**src/rtl/spi_master_arbiter_pkg.sv**
```systemverilog
// rtl/spi_master_arbiter_pkg.sv - shared state encoding, defaults and width helper
package spi_master_arbiter_pkg;

    typedef enum logic [2:0] {
        ST_IDLE  = 3'd0,
        ST_SETUP = 3'd1,
        ST_START = 3'd2,
        ST_XFER  = 3'd3,
        ST_DONE  = 3'd4,
        ST_GAP   = 3'd5
    } state_t;

    localparam int SS_GAP_DEFAULT  = 2;
    localparam int TIMEOUT_DEFAULT = 1023;

    // Bits needed to hold 0..n-1, never fewer than one.
    function automatic int clog2(input int n);
        int w;
        w = 1;
        while ((1 << w) < n) w++;
        return w;
    endfunction

endpackage

```
**src/rtl/spi_master_arbiter_rr_arbiter.sv**
```systemverilog
// rtl/spi_master_arbiter_rr_arbiter.sv - combinational round-robin pick starting at ptr
module spi_master_arbiter_rr_arbiter
    import spi_master_arbiter_pkg::*;
#(
    parameter int NUM_REQ = 4,
    parameter int IDW     = clog2(NUM_REQ)
)(
    input  logic [NUM_REQ-1:0] req,
    input  logic [IDW-1:0]     ptr,
    output logic               any,
    output logic [NUM_REQ-1:0] grant,
    output logic [IDW-1:0]     idx
);

    logic [IDW-1:0] cand;

    always_comb begin
        any   = 1'b0;
        grant = '0;
        idx   = '0;
        cand  = '0;
        for (int k = 0; k < NUM_REQ; k++) begin
            cand = IDW'((int'(ptr) + k) % NUM_REQ);
            if (!any && req[cand]) begin
                any         = 1'b1;
                grant[cand] = 1'b1;
                idx         = cand;
            end
        end
    end

endmodule

```
**src/rtl/spi_master_arbiter.sv**
```systemverilog
// rtl/spi_master_arbiter.sv - round-robin sharing of one SPI master between requesters
module spi_master_arbiter
    import spi_master_arbiter_pkg::*;
#(
    parameter int NUM_REQ = 4,
    parameter int DATA_W  = 8,
    parameter int SS_GAP  = SS_GAP_DEFAULT,
    parameter int TIMEOUT = TIMEOUT_DEFAULT
)(
    input  logic                        clk_fpga,
    input  logic                        rst_n,
    input  logic [NUM_REQ-1:0]          req,
    input  logic [NUM_REQ*DATA_W-1:0]   tx_data,
    output logic [NUM_REQ-1:0]          gnt,
    output logic [NUM_REQ-1:0]          done,
    output logic [DATA_W-1:0]           rx_data,
    output logic                        timeout_err,
    output logic [$clog2(NUM_REQ)-1:0]  active_id,
    output logic [DATA_W-1:0]           m_data,
    output logic                        ss,
    input  logic                        busy_m,
    input  logic [DATA_W-1:0]           m_rece
);

    localparam int IDW     = $clog2(NUM_REQ);
    localparam int CNT_MAX = (TIMEOUT > SS_GAP) ? TIMEOUT : SS_GAP;
    localparam int CW      = clog2(CNT_MAX + 1);

    // cnt holds the number of cycles already spent in the current state.
    localparam logic [CW-1:0] TO_LAST  = CW'(TIMEOUT - 1);
    localparam logic [CW-1:0] GAP_LAST = CW'(SS_GAP - 1);

    state_t               state;
    logic [IDW-1:0]       ptr;
    logic [CW-1:0]        cnt;
    logic                 arb_any;
    logic [NUM_REQ-1:0]   arb_grant;
    logic [IDW-1:0]       arb_idx;
    logic [IDW-1:0]       ptr_next;

    spi_master_arbiter_rr_arbiter #(
        .NUM_REQ (NUM_REQ),
        .IDW     (IDW)
    ) u_rr (
        .req   (req),
        .ptr   (ptr),
        .any   (arb_any),
        .grant (arb_grant),
        .idx   (arb_idx)
    );

    assign ptr_next = (active_id == IDW'(NUM_REQ - 1)) ? '0 : active_id + 1'b1;

    always_ff @(posedge clk_fpga or negedge rst_n) begin
        if (!rst_n) begin
            state       <= ST_IDLE;
            ss          <= 1'b1;
            gnt         <= '0;
            done        <= '0;
            timeout_err <= 1'b0;
            rx_data     <= '0;
            m_data      <= '0;
            active_id   <= '0;
            ptr         <= '0;
            cnt         <= '0;
        end else begin
            case (state)
                ST_IDLE: begin
                    if (arb_any) begin
                        gnt       <= arb_grant;
                        active_id <= arb_idx;
                        m_data    <= tx_data[int'(arb_idx)*DATA_W +: DATA_W];
                        state     <= ST_SETUP;
                    end
                end
                ST_SETUP: begin
                    ss    <= 1'b0;
                    cnt   <= '0;
                    state <= ST_START;
                end
                ST_START: begin
                    if (busy_m) begin
                        cnt   <= '0;
                        state <= ST_XFER;
                    end else if (cnt >= TO_LAST) begin
                        ss          <= 1'b1;
                        done        <= gnt;
                        timeout_err <= 1'b1;
                        state       <= ST_DONE;
                    end else begin
                        cnt <= cnt + 1'b1;
                    end
                end
                ST_XFER: begin
                    // Completion wins over a timeout landing on the same cycle.
                    if (!busy_m) begin
                        ss      <= 1'b1;
                        done    <= gnt;
                        rx_data <= m_rece;
                        state   <= ST_DONE;
                    end else if (cnt >= TO_LAST) begin
                        ss          <= 1'b1;
                        done        <= gnt;
                        timeout_err <= 1'b1;
                        state       <= ST_DONE;
                    end else begin
                        cnt <= cnt + 1'b1;
                    end
                end
                ST_DONE: begin
                    done        <= '0;
                    timeout_err <= 1'b0;
                    gnt         <= '0;
                    ptr         <= ptr_next;
                    cnt         <= '0;
                    state       <= ST_GAP;
                end
                ST_GAP: begin
                    if (cnt >= GAP_LAST) state <= ST_IDLE;
                    else                 cnt   <= cnt + 1'b1;
                end
                default: state <= ST_IDLE;
            endcase
        end
    end

endmodule

```
**config.mk**
```make
export PLATFORM = ihp-sg13g2
export DESIGN_NAME = spi_master_arbiter
export DESIGN_NICKNAME = d
export VERILOG_FILES = /design/src/rtl/spi_master_arbiter_pkg.sv /design/src/rtl/spi_master_arbiter_rr_arbiter.sv /design/src/rtl/spi_master_arbiter.sv
export SDC_FILE = /design/constraint.sdc
export NUM_CORES = 1
export LEC_CHECK = 0
export ABC_AREA = 0
export BUFFER_PORTS_ARGS = -buffer_cell sg13g2_buf_2
export CORE_AREA = 17 17 120 123
export DETAILED_ROUTE_END_ITERATION = 10
export DIE_AREA = 0 0 137 140
export GPL_TIMING_DRIVEN = 1
export PLACE_DENSITY = 0.67
export SETUP_SLACK_MARGIN = 0.02
export SLEW_MARGIN = 20
export SYNTH_ARGS = -nofsm -noshare
export SYNTH_HDL_FRONTEND = slang
export SYNTH_HIERARCHICAL = 1
export SYNTH_SLANG_ARGS = --single-unit
```
**constraint.sdc**
```tcl
create_clock -name clk_fpga -period 3.1 [get_ports clk_fpga]
set_clock_uncertainty 0.15 [all_clocks]
set_input_delay 0.155 -clock clk_fpga [delete_from_list [all_inputs] [get_ports clk_fpga]]
set_output_delay 0.155 -clock clk_fpga [all_outputs]
set_load 0.01 [all_outputs]
```
# After elaboration in Yosys (flattened, before gate mapping)

Cells that the tools add are included.

Output and inout bits: 28
Bits in registers: 43
Input bits: 47

Bitwise logic cells: 4
Equal/unequal tests: 11
$add $sub $neg: 5
Reduce and logical (&&, ||, !) cells: 24
Shift-type cells: 1
Muxes and demuxes: 54
Magnitude comparators: 10

Operators by type and width:

| operator                                                               | count |
|---|---|
| 10-bit 2-to-1 mux                                                      | 4 |
| 10-bit one-hot mux with 4 select lines                                 | 1 |
| 4-bit 2-to-1 mux                                                       | 8 |
| 32-bit by 6-bit variable part select with 8-bit output                 | 1 |
| 1-bit 2-to-1 mux                                                       | 18 |
| 3-bit one-hot mux with 6 select lines                                  | 1 |
| 3-bit 2-to-1 mux                                                       | 5 |
| 2-bit by 3-bit < comparator with 1-bit output, second input constant   | 4 |
| 4-bit OR                                                               | 3 |
| 4-bit one-hot mux with 3 select lines                                  | 1 |
| 2-bit AND reduction                                                    | 6 |
| 10-bit by 1-bit adder with 10-bit output, second input constant        | 1 |
| 10-bit by 1-bit >= comparator with 1-bit output, second input constant | 1 |
| 10-bit >= comparator, second input constant                            | 1 |
| 2-bit 2-to-1 mux                                                       | 5 |
| 2-bit != test, second input constant                                   | 5 |
| 1-bit binary-select mux with 2-bit select                              | 4 |
| 1-bit demux with 2-bit select                                          | 4 |
| 2-bit by 1-bit >= comparator with 1-bit output, second input constant  | 4 |
| 4-bit one-hot mux with 2 select lines                                  | 1 |
| 1-bit logical AND                                                      | 7 |
| 3-bit by 2-bit equality test with 1-bit output, second input constant  | 2 |
| 3-bit equality test, second input constant                             | 2 |
| 1-bit one-hot mux with 3 select lines                                  | 2 |
| other kinds (12)                                                       | 18 |

# Longest topological paths before layout

Gate-level depths: netlist (run 1).

Word-level depth: 14
Depth in mapped cells: 8
Gate-level depth less buffers: 6

# Modules after synthesis

Netlist (run 1), hierarchy kept.

By module, submodules not included:

| module                        | area each (µm²) | cells an instance | times used |
|---|---|---|---|
| spi_master_arbiter            | 4,131.0         | 208               | 1 |
| spi_master_arbiter_rr_arbiter | 303.0           | 31                | 1 |

# Least setup slack after synthesis (run 1)

No wires, ideal clock.

Path kind: register -> register
Start point: reg ptr[1]
End point: reg m_data[0]
Library setup time: 0.122 ns
Arrival: 1.215 ns
Data required time: 2.828 ns
Path slack: 1.613 ns
Cell stages (with the launch flop): 7
Buffers on the path: 2
Path through: dfrbpq_1 buf_8 a21o_1 a221oi_1 buf_1 mux4_1 mux2_1

Cells in the longest elaborated chain, start to end: 13
Elaborated cells between the ends (all ways): 27
Those cells by class: add/sub (3); shift (1); mux (16); reduce/logical (7)

RTL lines:

| item                                                                                            | line                                | RTL |
|---|---|---|
| start: declaration                                                                              | spi_master_arbiter.sv:34            | `logic [IDW-1:0] ptr;` |
| start signal: assignment                                                                        | spi_master_arbiter.sv:114           | `ptr <= ptr_next;` |
| parallel branches: the longest is 11 deep, another holds 2-bit by 1-bit adder with 2-bit output | --                                  |  |
| 2-bit 2-to-1 mux (*)                                                                            | spi_master_arbiter_rr_arbiter.sv:24 | `if (!any && req[cand]) begin` |
| named net arb_idx[0]                                                                            | spi_master_arbiter.sv:38            | `logic [IDW-1:0] arb_idx;` |
| 32-bit by 6-bit variable part select with 8-bit output (*)                                      | spi_master_arbiter.sv:72            | `m_data <= tx_data[int'(arb_idx)*DATA_W +: DATA_W];` |
| end signal: assignment                                                                          | spi_master_arbiter.sv:72            |  |
| end: declaration                                                                                | spi_master_arbiter.sv:19            | `output logic [DATA_W-1:0] m_data,` |

Mark *: on every way through the listed nets, which the timed path passes. The select of a mux whose other input is x is not followed.
A chain may end at the register's enable or synchronous reset.

# Worst setup path after layout (run 1)

Same ends and word-level chain as after synthesis.

==> run_results.csv, run 1 <==
group,metric,value,unit
status,status,"completed",
floorplanning,core-area,10500,sq um
place,io_buffers,74,
clock_network,ctsHoldBuffers,9,
clock_network,clk_latency,0.22,ns
timing,setup_viol,0,
place,dp_cells,320,
yosys,synth_commonest_cells,"dfrbpq_1 (43), o21ai_1 (25), mux2_1 (23)",
setup_path,critical_path_class,"register to register",
global_route,grt_pass1_wl,13300,um
clock_network,clkTransAtPathRegs,0.04,ns
floorplanning,io_pins,75,
clock_network,cts_tree,"built",
detailed_routing,viasPerCell,5.92,
clock_network,cts_setup_buffers,0,
global_route,grt_start_max_net_pins,9,
yosys,synth.most_common_cell,"dfrbpq_1",
timing,tightest_slew,0.374,ns
yosys,yosysTopAreaCell,"dfrbpq_1",
timing,final.period_utilization,0.582,
pwr,total_leakage_power,354,nW
setup_path,arrival,1.77,ns
yosys,synthesis.area,4430,sq um
yosys,syn_avg_cell_area,18.6,sq um
layout,diodes,0,
global_route,antenna_found_initial,0,
floorplanning,initial_utilization,0.423,
floorplanning,die_area,19200,sq um
detailed_routing,ant_nets,0,
setup_path,critPathCaptureType,"register",
worst_hold_path,min_from,"busy_m",
clock_network,cts_buffer_depth,2,
floorplanning,rows,27,
yosys,synth_area_leaders,"dfrbpq_1 (48%), mux2_1 (9.4%), mux4_1 (6.9%)",
clock_network,root_buffer,"buf_4",
yosys,synth_top_area_share,0.475,
yosys,yosysWarnings,4,
timing,rsz0062_at_grt,"false",
clock_network,cts_buffers,9,
setup_path,worstPathMaxFanout,8,
yosys,synth_cells,239,
floorplanning,dieHeight,140,um
place,pre_cts_ws,1.29,ns
place,place_hpwl,6480,um
floorplanning,fp.dieW,137,um
detailed_routing,post_drt_wl_per_cell,23.9,um
timing,fin_tns_setup,0,ns
layout,fill_cells,588,
yosys,syn_nets,286,
timing,drv_slew,0,
detailed_routing,drc,0,
setup_path,critPathRequiredTime,3.06,ns
pwr,p_sw,0.576,mW
setup_path,cp-startpoint,"ptr[1]",
detailed_routing,first_pass_iters,4,
layout,nNetsFinal,387,
detailed_routing,drtIter0Drc,96,
floorplanning,tap_cells,0,
global_route,track_usage,0.0609,
detailed_routing,finalWirelength,8190,um
pwr,swShare,0.268,
pwr,cellPowerDensity,401,nW/um^2
yosys,synth_ff_type,"dfrbpq_1",
clock_network,cts_max_level,3,
pwr,seqPwrFrac,0.531,
layout,area_delta_synth_final,20.9,%
timing,drv_fanout,0,
timing,max_freq,555,MHz
layout,stdcell_count,343,
clock_network,clock-sinks,43,
timing,slew_headroom,0.851,
pwr,clock_power_share,0.107,
timing,min_period,1.80,ns
pwr,vdd_drop_max,2980,uV
pwr,power.internal,1.57,mW
clock_network,cts.repair.resized,0,
pwr,comb_power_share,0.362,
run,cap_viol_max_count,0,
yosys,ys_ff_latch,43,
place,place_congestion,0.594,
yosys,yosysSeqAreaShare,0.475,
layout,drive_above_1_share,0.257,
global_route,grt_overflow,0,
global_route,grt_pass1_vias,2178,
setup_path,r2r-start,"ptr[1]",
worst_hold_path,worst_hold_path_type,"input pin to register",
yosys,synthDistinctLibCells,34,
detailed_routing,routed-via-count,2032,
setup_path,critPathLaunchType,"register",
timing,finalHoldViolCount,0,
timing,fin_ws,1.30,ns
power by group through the flow:
stage / Clock (mW) / Sequential (mW) / Combinational, mW
finish: 0.230 / 1.14 / 0.779
global route: 0.263 / 1.16 / 0.864
CTS: 0.240 / 1.14 / 0.788
detailed placement: 0 / 1.15 / 0.782
global placement: 0 / 1.15 / 0.766
floorplan: 0 / 1.16 / 0.568
layer usage:
layer / vias up / track usage / routed length, um
Metal3: 37 / 0.101 / 4040
Metal2: 895 / 0.149 / 4000
Metal1: 1100 / - / -
Metal4: 0 / 0.000246 / 148
Metal5: - / 0 / 0
stage by stage:
stage | total power [mW] | cell area [sq um] | hold WS [ns] | utilization
after floorplan | 1.73 | 4430 | 0.102 | -
after global placement | 1.91 | 5050 | 0.123 | 0.482
after detailed placement | 1.93 | 5050 | 0.127 | 0.482
after CTS | 2.17 | 5360 | 0.0161 | 0.511
after global routing | 2.29 | 5360 | 0.0323 | 0.511
final | 2.15 | 5360 | 0.0257 | 0.511
registers in the layout, indices dropped and copies added (netlist names):
name and cells:
m_data 8, timeout_err 1, ss 1, rx_data 8, gnt 4, done 4, active_id 2, state 3
ptr 2, cnt 10
layout by cell type (no fill, tap or decap), types with 10 or more instances in the layout:
master and count:
a21o_1 11, a21oi_1 18, dfrbpq_1 43, inv_1 21, nand2_1 14, o21ai_1 25, and2_1 10, mux2_1 23
buf_1 20, buf_2 74
area by class of cell:
| type | count | area [sq um] | area share |
|---|---|---|---|
| Clock inverter | 5 | 27.2 | 0.00508 |
| Sequential cell | 43 | 2110 | 0.393 |
| Multi-Input combinational cell | 166 | 2040 | 0.380 |
| Timing Repair Buffer | 103 | 963 | 0.180 |
| Inverter | 17 | 94.3 | 0.0176 |
| Clock buffer | 9 | 131 | 0.0244 |
worst paths after layout:
kind	endpoint	slack [ns]	cells past startpoint
worst min-delay path	state[0]	0.03	4
worst max register to register	m_data[0]	1.30	6
max in group asynchronous	done[2]	1.75	5
min in group asynchronous	cnt[5]	0.32	2
worst min register to register	ss	0.14	2
worst max-delay path	m_data[0]	1.30	6
cell families after synthesis:
| group | count (synthesis) | share of synthesized area |
|---|---|---|
| AND/OR/NAND/NOR | 68 | 0.142 |
| AO/OA/AOI/OAI | 65 | 0.148 |
| XOR/XNOR | 2 | 0.00655 |
| multiplexers | 31 | 0.163 |
| buffers and inverters | 30 | 0.0655 |
| flip-flops | 43 | 0.475 |
worst max-delay path, cell delays in order (launching register included):
cell and delay (ns):
dfrbpq_1 0.21, buf_1 0.13, a21o_1 0.13, a221oi_1 0.26, buf_1 0.38, mux4_1 0.32
mux2_1 0.11
No activity file was read; power rests on OpenSTA's default activity.
==> run 2: changes to the inputs <==
Settings changed: ABC_AREA 0 to 1, CORE_AREA 17 17 120 123 to 17 17 128 131, DIE_AREA 0 0 137 140 to 0 0 145 148, PLACE_DENSITY 0.67 to 0.68.
Clock period 3.1 ns to 1.5 ns, I/O delays scaled along.
==> run 2 against run 1 <==
The flow now finishes with violations (setup timing). Register-to-register slack got worse by 1.4 ns. First-iteration DRC count up 47%. Synthesized cell count is 62% higher. Worst setup slack lost 1.4 ns. Critical endpoint is now m_data[1]. Largest cell class is now multi-input combinational cells.
==> run_results.csv, run 2 <==
group,metric,value,unit
yosys,synth-compound-area-share,0.108,
detailed_routing,viasPerCell,5.32,
setup_path,critical_path_class,"register to register",
detailed_routing,topRoutingLayerUsed,"Metal4",
layout,seq_area,2110,sq um
timing,max_freq,619,MHz
setup_path,critPathRequiredTime,1.46,ns
run,cap_viol_max_count,0,
floorplanning,die_area,21500,sq um
yosys,synthDistinctLibCells,26,
global_route,grt_start_max_net_pins,9,
setup_path,arrival,1.58,ns
detailed_routing,routed-via-count,2913,
yosys,yosysTopAreaCell,"dfrbpq_1",
detailed_routing,wl_metal3,4680,um
timing,setup_viol,8,
floorplanning,initial_utilization,0.427,
detailed_routing,post_drt_wl_per_cell,20.6,um
global_route,grt_overflow,0,
pwr,cellPowerDensity,946,nW/um^2
clock_network,cts_buffer_depth,2,
global_route,antenna_found_initial,0,
yosys,syn_avg_cell_area,13.4,sq um
timing,fin_tns_setup,-0.774,ns
yosys,synth_top_area_share,0.408,
floorplanning,fp.dieW,145,um
global_route,track_usage,0.0736,
yosys,synth_area_leaders,"dfrbpq_1 (41%), nand2_1 (13%), o21ai_1 (6.1%)",
clock_network,clock-sinks,43,
timing,drv_slew,0,
yosys,synth_ff_type,"dfrbpq_1",
setup_path,rr_worst_depth,14,
place,io_buffers,74,
yosys,synth_xor_area_frac,0.0141,
detailed_routing,drtIter0Drc,141,
layout,largest_reg_flops,10,
floorplanning,io_pins,75,
status,status,"complete, but fails checks",
yosys,yosysSeqAreaShare,0.408,
global_route,grt_pass1_vias,2886,
clock_network,cts_buffers,9,
layout,diodes,0,
clock_network,cts_max_level,3,
worst_hold_path,hold_path_depth,4,
layout,multiInputGateArea,2700,sq um
timing,final.period_utilization,1.08,
place,placed_cell_area,6070,sq um
yosys,synth_cells,386,
timing,drv_fanout,0,
floorplanning,rows,29,
timing,min_period,1.61,ns
worst_hold_path,worst_hold_path_type,"input pin to register",
clock_network,clkTransAtPathRegs,0.05,ns
layout,final_cell_mix,"buf_2 (87), nand2_1 (83), buf_1 (49)",
yosys,syn_nets,433,
clock_network,root_buffer,"buf_4",
detailed_routing,ant_nets,0,
yosys,synth.most_common_cell,"nand2_1",
layout,nNetsFinal,590,
yosys,synth_comb_area_leader,"simple AND/OR/NAND/NOR gates",
layout,reg_top3,"cnt x10, m_data x8, rx_data x8",
setup_path,critPathCaptureType,"register",
timing,tightest_slew,0.238,ns
setup_path,critPathLaunchType,"register",
timing,hold_slack,0.00589,ns
timing,finalHoldViolCount,0,
floorplanning,dieHeight,148,um
layout,drive_above_1_share,0.279,
yosys,ys_ff_latch,43,
pwr,power,6.40,mW
yosys,yosysWarnings,4,
setup_path,worstPathMaxFanout,8,
layout,final_area,6770,sq um
timing,slew_headroom,0.905,
detailed_routing,dr_wl_metal4,203,um
detailed_routing,first_pass_iters,4,
timing,rsz0062_at_grt,"true",
floorplanning,tap_cells,0,
yosys,synth_mux_area_frac,0.0562,
status,violations,"setup timing",
place,place_hpwl,8660,um
pwr,total_leakage_power,369,nW
global_route,grt_pass1_wl,18000,um
yosys,synth_commonest_cells,"nand2_1 (94), dfrbpq_1 (43), inv_1 (41)",
detailed_routing,metal2_length,6430,um
layout,utilization,0.560,
clock_network,clk_latency,0.23,ns
layout,area_delta_synth_final,31.2,%
floorplanning,core-area,12100,sq um
layout,fill_cells,717,
pwr,vdd_drop_max,11800,uV
timing,fin_ws,-0.115,ns
layout,final_common_cell,"buf_2",
detailed_routing,finalWirelength,11300,um
yosys,synthesis.area,5160,sq um
clock_network,cts_tree,"built",
yosys,synth-simple-area-share,0.330,
layout,top_register,"cnt",
detailed_routing,drc,0,
place,place_congestion,0.586,
-- run 2: changes by cell type in the layout (fill, tap and decap cells not counted), sizes merged, moves of 8 or more --
| cell | before | now |
|---|---|---|
| a21oi | 18 | 26 |
| nand2 | 15 | 108 |
| nor2 | 9 | 44 |
| nor3 | 0 | 10 |
| mux4 | 8 | 0 |
| and2 | 10 | 1 |
| a22oi | 9 | 0 |
| a21o | 11 | 0 |
| buf | 103 | 152 |
| nand3 | 5 | 29 |
| o21ai | 25 | 35 |
| inv | 22 | 48 |
-- run 2: critical path: stages, from the launching register on --
cell	delay, ns
dfrbpq_2	0.21
buf_8	0.09
inv_8	0.03
nand2_1	0.04
nand2_2	0.06
nand2_1	0.06
nand2_2	0.09
nor2_2	0.09
nand2_2	0.06
a21oi_2	0.14
inv_4	0.06
buf_2	0.09
o21ai_1	0.12
o21ai_1	0.07
mux2_1	0.12
-- run 2: final cells by class --
class,count,share of cell area
clock buffers,11,0.0214
clock inverters,5,0.00402
inverters,43,0.0380
multi-input cells,290,0.399
flip-flops and latches,43,0.311
repair buffers,156,0.226
-- run 2: logic make-up after synthesis --
family	after synthesis
flip-flops	43
AO/OA/AOI/OAI	61
XOR/XNOR	5
AND/OR/NAND/NOR	208
multiplexers	16
buffers and inverters	53
-- run 2: final timing paths --
path | to | slack, ns | start
setup / recovery | m_data[1] | -0.11 | ptr[0]
setup reg to reg | m_data[1] | -0.11 | ptr[0]
max in group asynchronous | m_data[0] | 0.52 | rst_n
hold reg to reg | done[0] | 0.15 | done[0]
hold / removal | m_data[2] | 0.006 | tx_data[26]
min in group asynchronous | cnt[4] | 0.28 | rst_n
-- run 2: power by group --
part / total [mW] / internal, mW / switching [mW]
combinational: 3.38 / 1.60 / 1.78
sequential: 2.51 / 2.27 / 0.241
clock: 0.512 / 0.245 / 0.267
-- run 2: per-stage QoR --
| step | std cells | setup WS (ns) |
|---|---|---|
| final | 548 | -0.115 |
| after global routing | 548 | -0.210 |
| after CTS | 544 | -0.0769 |
| after detailed placement | 500 | -0.0924 |
| after global placement | 500 | -0.0420 |
| after floorplan | 386 | -0.0909 |
-- run 2: repair_timing --
item                       4_1_cts  5_1_grt
resized for setup               14       17
hold buffers                    14        1
setup endpoints to repair        8       21
hold endpoints to repair        17        1
pin swaps                       13       11
setup buffers                   14       10
-- run 2: routing by layer --
metal	track usage	vias up
Metal4	0	0
Metal1	-	1598
Metal3	0.108	45
Metal5	0	-
Metal2	0.199	1270
==> run 3: changes to the inputs <==
Settings changed: CORE_AREA 17 17 128 131 to 22 22 133 136, CTS_BUF_LIST set to sg13g2_buf_4 sg13g2_buf_8, DIE_AREA 0 0 145 148 to 0 0 155 158, PLACE_DENSITY 0.68 to 0.8.
==> run 3 against run 2 <==
The flow still finishes with violations (setup timing). Critical path depth increased by 1. Hold slack improved by 0.011 ns. Cell count decreased by 1.3%. Sequential share of layout area increased by 0.26 points. Die area increased by 14%. First-iteration DRC count increased by 4.3%. Global-route usage decreased by 0.89 points. Critical endpoint is now m_data[6]. Largest cell class unchanged.
==> run_results.csv, run 3 (synthesis results as in run 2) <==
group,metric,value,unit
timing,max_freq,587,MHz
detailed_routing,drtIter0Drc,147,
floorplanning,io_pins,75,
setup_path,arrival,1.66,ns
clock_network,clkTransAtPathRegs,0.05,ns
pwr,cellPowerDensity,976,nW/um^2
layout,top_register,"cnt",
setup_path,crit_buf_inv,5,
detailed_routing,ant_nets,0,
layout,drive_above_1_share,0.285,
clock_network,root_buffer,"buf_4",
detailed_routing,drc,0,
floorplanning,rows,29,
setup_path,cp_common_cell,"nand2_2",
layout,final_cell_mix,"buf_2 (83), nand2_1 (81), inv_1 (46), buf_1 (46), dfrbpq_1 (41)",
pwr,power,6.56,mW
timing,tightest_slew,0.230,ns
clock_network,clk_latency,0.23,ns
setup_path,worstPathMaxFanout,8,
timing,setup_viol,9,
timing,hold_slack,0.0170,ns
clock_network,cts_max_level,3,
timing,final.period_utilization,1.14,
global_route,grt_start_max_net_pins,9,
layout,nNetsFinal,583,
worst_hold_path,worst_hold_path_type,"input pin to register",
setup_path,cp_slowest_stage_delay,0.22,ns
detailed_routing,viasPerCell,5.58,
layout,fill_cells,689,
detailed_routing,routed-via-count,3017,
status,status,"complete, but fails checks",
run,cap_viol_max_count,0,
floorplanning,initial_utilization,0.425,
layout,largest_reg_flops,10,
timing,min_period,1.70,ns
floorplanning,fp.dieW,155,um
global_route,track_usage,0.0647,
detailed_routing,post_drt_wl_per_cell,21.9,um
setup_path,critPathRequiredTime,1.46,ns
timing,fin_ws,-0.204,ns
setup_path,critPathCaptureType,"register",
floorplanning,die_area,24500,sq um
floorplanning,dieHeight,158,um
timing,drv_fanout,0,
setup_path,crit_chain,"buf_8, inv_8, nand2_2, nand2_2, nor2_2, nor2_2, buf_1, nand2_2, a21oi_2, buf_1, buf_8, nand2b_1, o21ai_1, o21ai_1, mux2_1",
layout,reg_top3,"cnt x10, m_data x8, rx_data x8",
place,io_buffers,74,
timing,slew_headroom,0.908,
global_route,grt_pass1_wl,18100,um
place,place_hpwl,9260,um
detailed_routing,finalWirelength,11900,um
layout,diodes,0,
layout,final_common_cell,"buf_2",
clock_network,cts_tree,"built",
floorplanning,core-area,12200,sq um
clock_network,cts_buffer_depth,2,
timing,finalHoldViolCount,0,
place,place_congestion,0.586,
layout,area_delta_synth_final,30.2,%
timing,drv_slew,0,
timing,rsz0062_at_grt,"true",
detailed_routing,first_pass_iters,4,
clock_network,clock-sinks,43,
setup_path,critPathLaunchType,"register",
setup_path,critPathSlowestCell,"dfrbpq_2",
setup_path,critical_path_class,"register to register",
global_route,grt_pass1_vias,2911,
global_route,grt_overflow,0,
pwr,vdd_drop_max,10800,uV
pwr,total_leakage_power,383,nW
status,violations,"setup timing",
setup_path,path_delay_family,"buffers and inverters",
clock_network,cts_buffers,9,
floorplanning,tap_cells,0,
global_route,antenna_found_initial,0,
[run 3: cell types whose count changed in the layout (fill, tap and decap cells not counted)]
cell and delta:
nand2_1 -2, inv_2 -1, nand2_2 +2, dlygate4sd3_1 -5, buf_1 -3, dfrbpq_1 -1
buf_8 +3, buf_2 -4, inv_1 +3, dfrbpq_2 +1
[run 3: path summary, 6_finish.rpt]
kind	from	endpoint	slack [ns]	cells past startpoint
hold reg to reg	done[3]	done[3]	0.14	2
setup reg to reg	ptr[0]	m_data[6]	-0.20	15
hold / removal	tx_data[24]	m_data[0]	0.02	4
min in group asynchronous	rst_n	cnt[7]	0.30	2
setup / recovery	ptr[0]	m_data[6]	-0.20	15
max in group asynchronous	rst_n	rx_data[5]	0.52	4
[run 3: cell type report]
class / instances / area (sq um) / share of cell area
clock buffers: 9 / 131 / 0.0194
repair buffers: 149 / 1480 / 0.220
inverters: 43 / 256 / 0.0381
flip-flops and latches: 43 / 2110 / 0.314
multi-input cells: 290 / 2710 / 0.403
clock inverters: 7 / 38.1 / 0.00567
[run 3: power by group]
part	total [mW]	internal (mW)	switching, mW
clock network	0.504	0.235	0.268
logic	3.54	1.69	1.85
registers	2.51	2.27	0.240
total	6.56	4.20	2.36
[run 3: metrics by stage]
step	util	setup slack, ns	cell area, sq um	TNS (ns)	instances
finish	0.553	-0.204	6720	-1.37	541
global route	0.553	-0.299	6720	-2.42	541
CTS	0.544	-0.130	6620	-1.11	537
detailed placement	0.501	-0.167	6080	-1.02	495
global placement	0.501	-0.0665	6080	-0.453	495
floorplan	-	-0.0909	5210	-0.660	386
[run 3: timing repair]
| action | in CTS | in global routing |
|---|---|---|
| gates resized for setup | 19 | 17 |
| endpoints found under the hold margin | 12 | 0 |
| pin swaps | 21 | 18 |
| hold buffers | 10 | 0 |
| setup endpoints to repair | 9 | 15 |
| setup buffers | 16 | 16 |
[run 3: layer usage]
metal | routed length, um | vias up | track usage | share of wire
Metal1 | - | 1582 | - | -
Metal3 | 5040 | 87 | 0.101 | 0.42
Metal2 | 6400 | 1348 | 0.166 | 0.54
Metal4 | 430 | 0 | 0.000385 | 0.036
Metal5 | 0 | - | 0 | 0
[run 3: worst register-to-register path, stage delays in order (launching register included)]
cell and delay (ns):
dfrbpq_2 0.22, buf_8 0.09, inv_8 0.03, nand2_2 0.05, nand2_2 0.06, nor2_2 0.05
nor2_2 0.10, buf_1 0.11, nand2_2 0.06, a21oi_2 0.16, buf_1 0.14, buf_8 0.09
nand2b_1 0.05, o21ai_1 0.04, o21ai_1 0.07, mux2_1 0.12
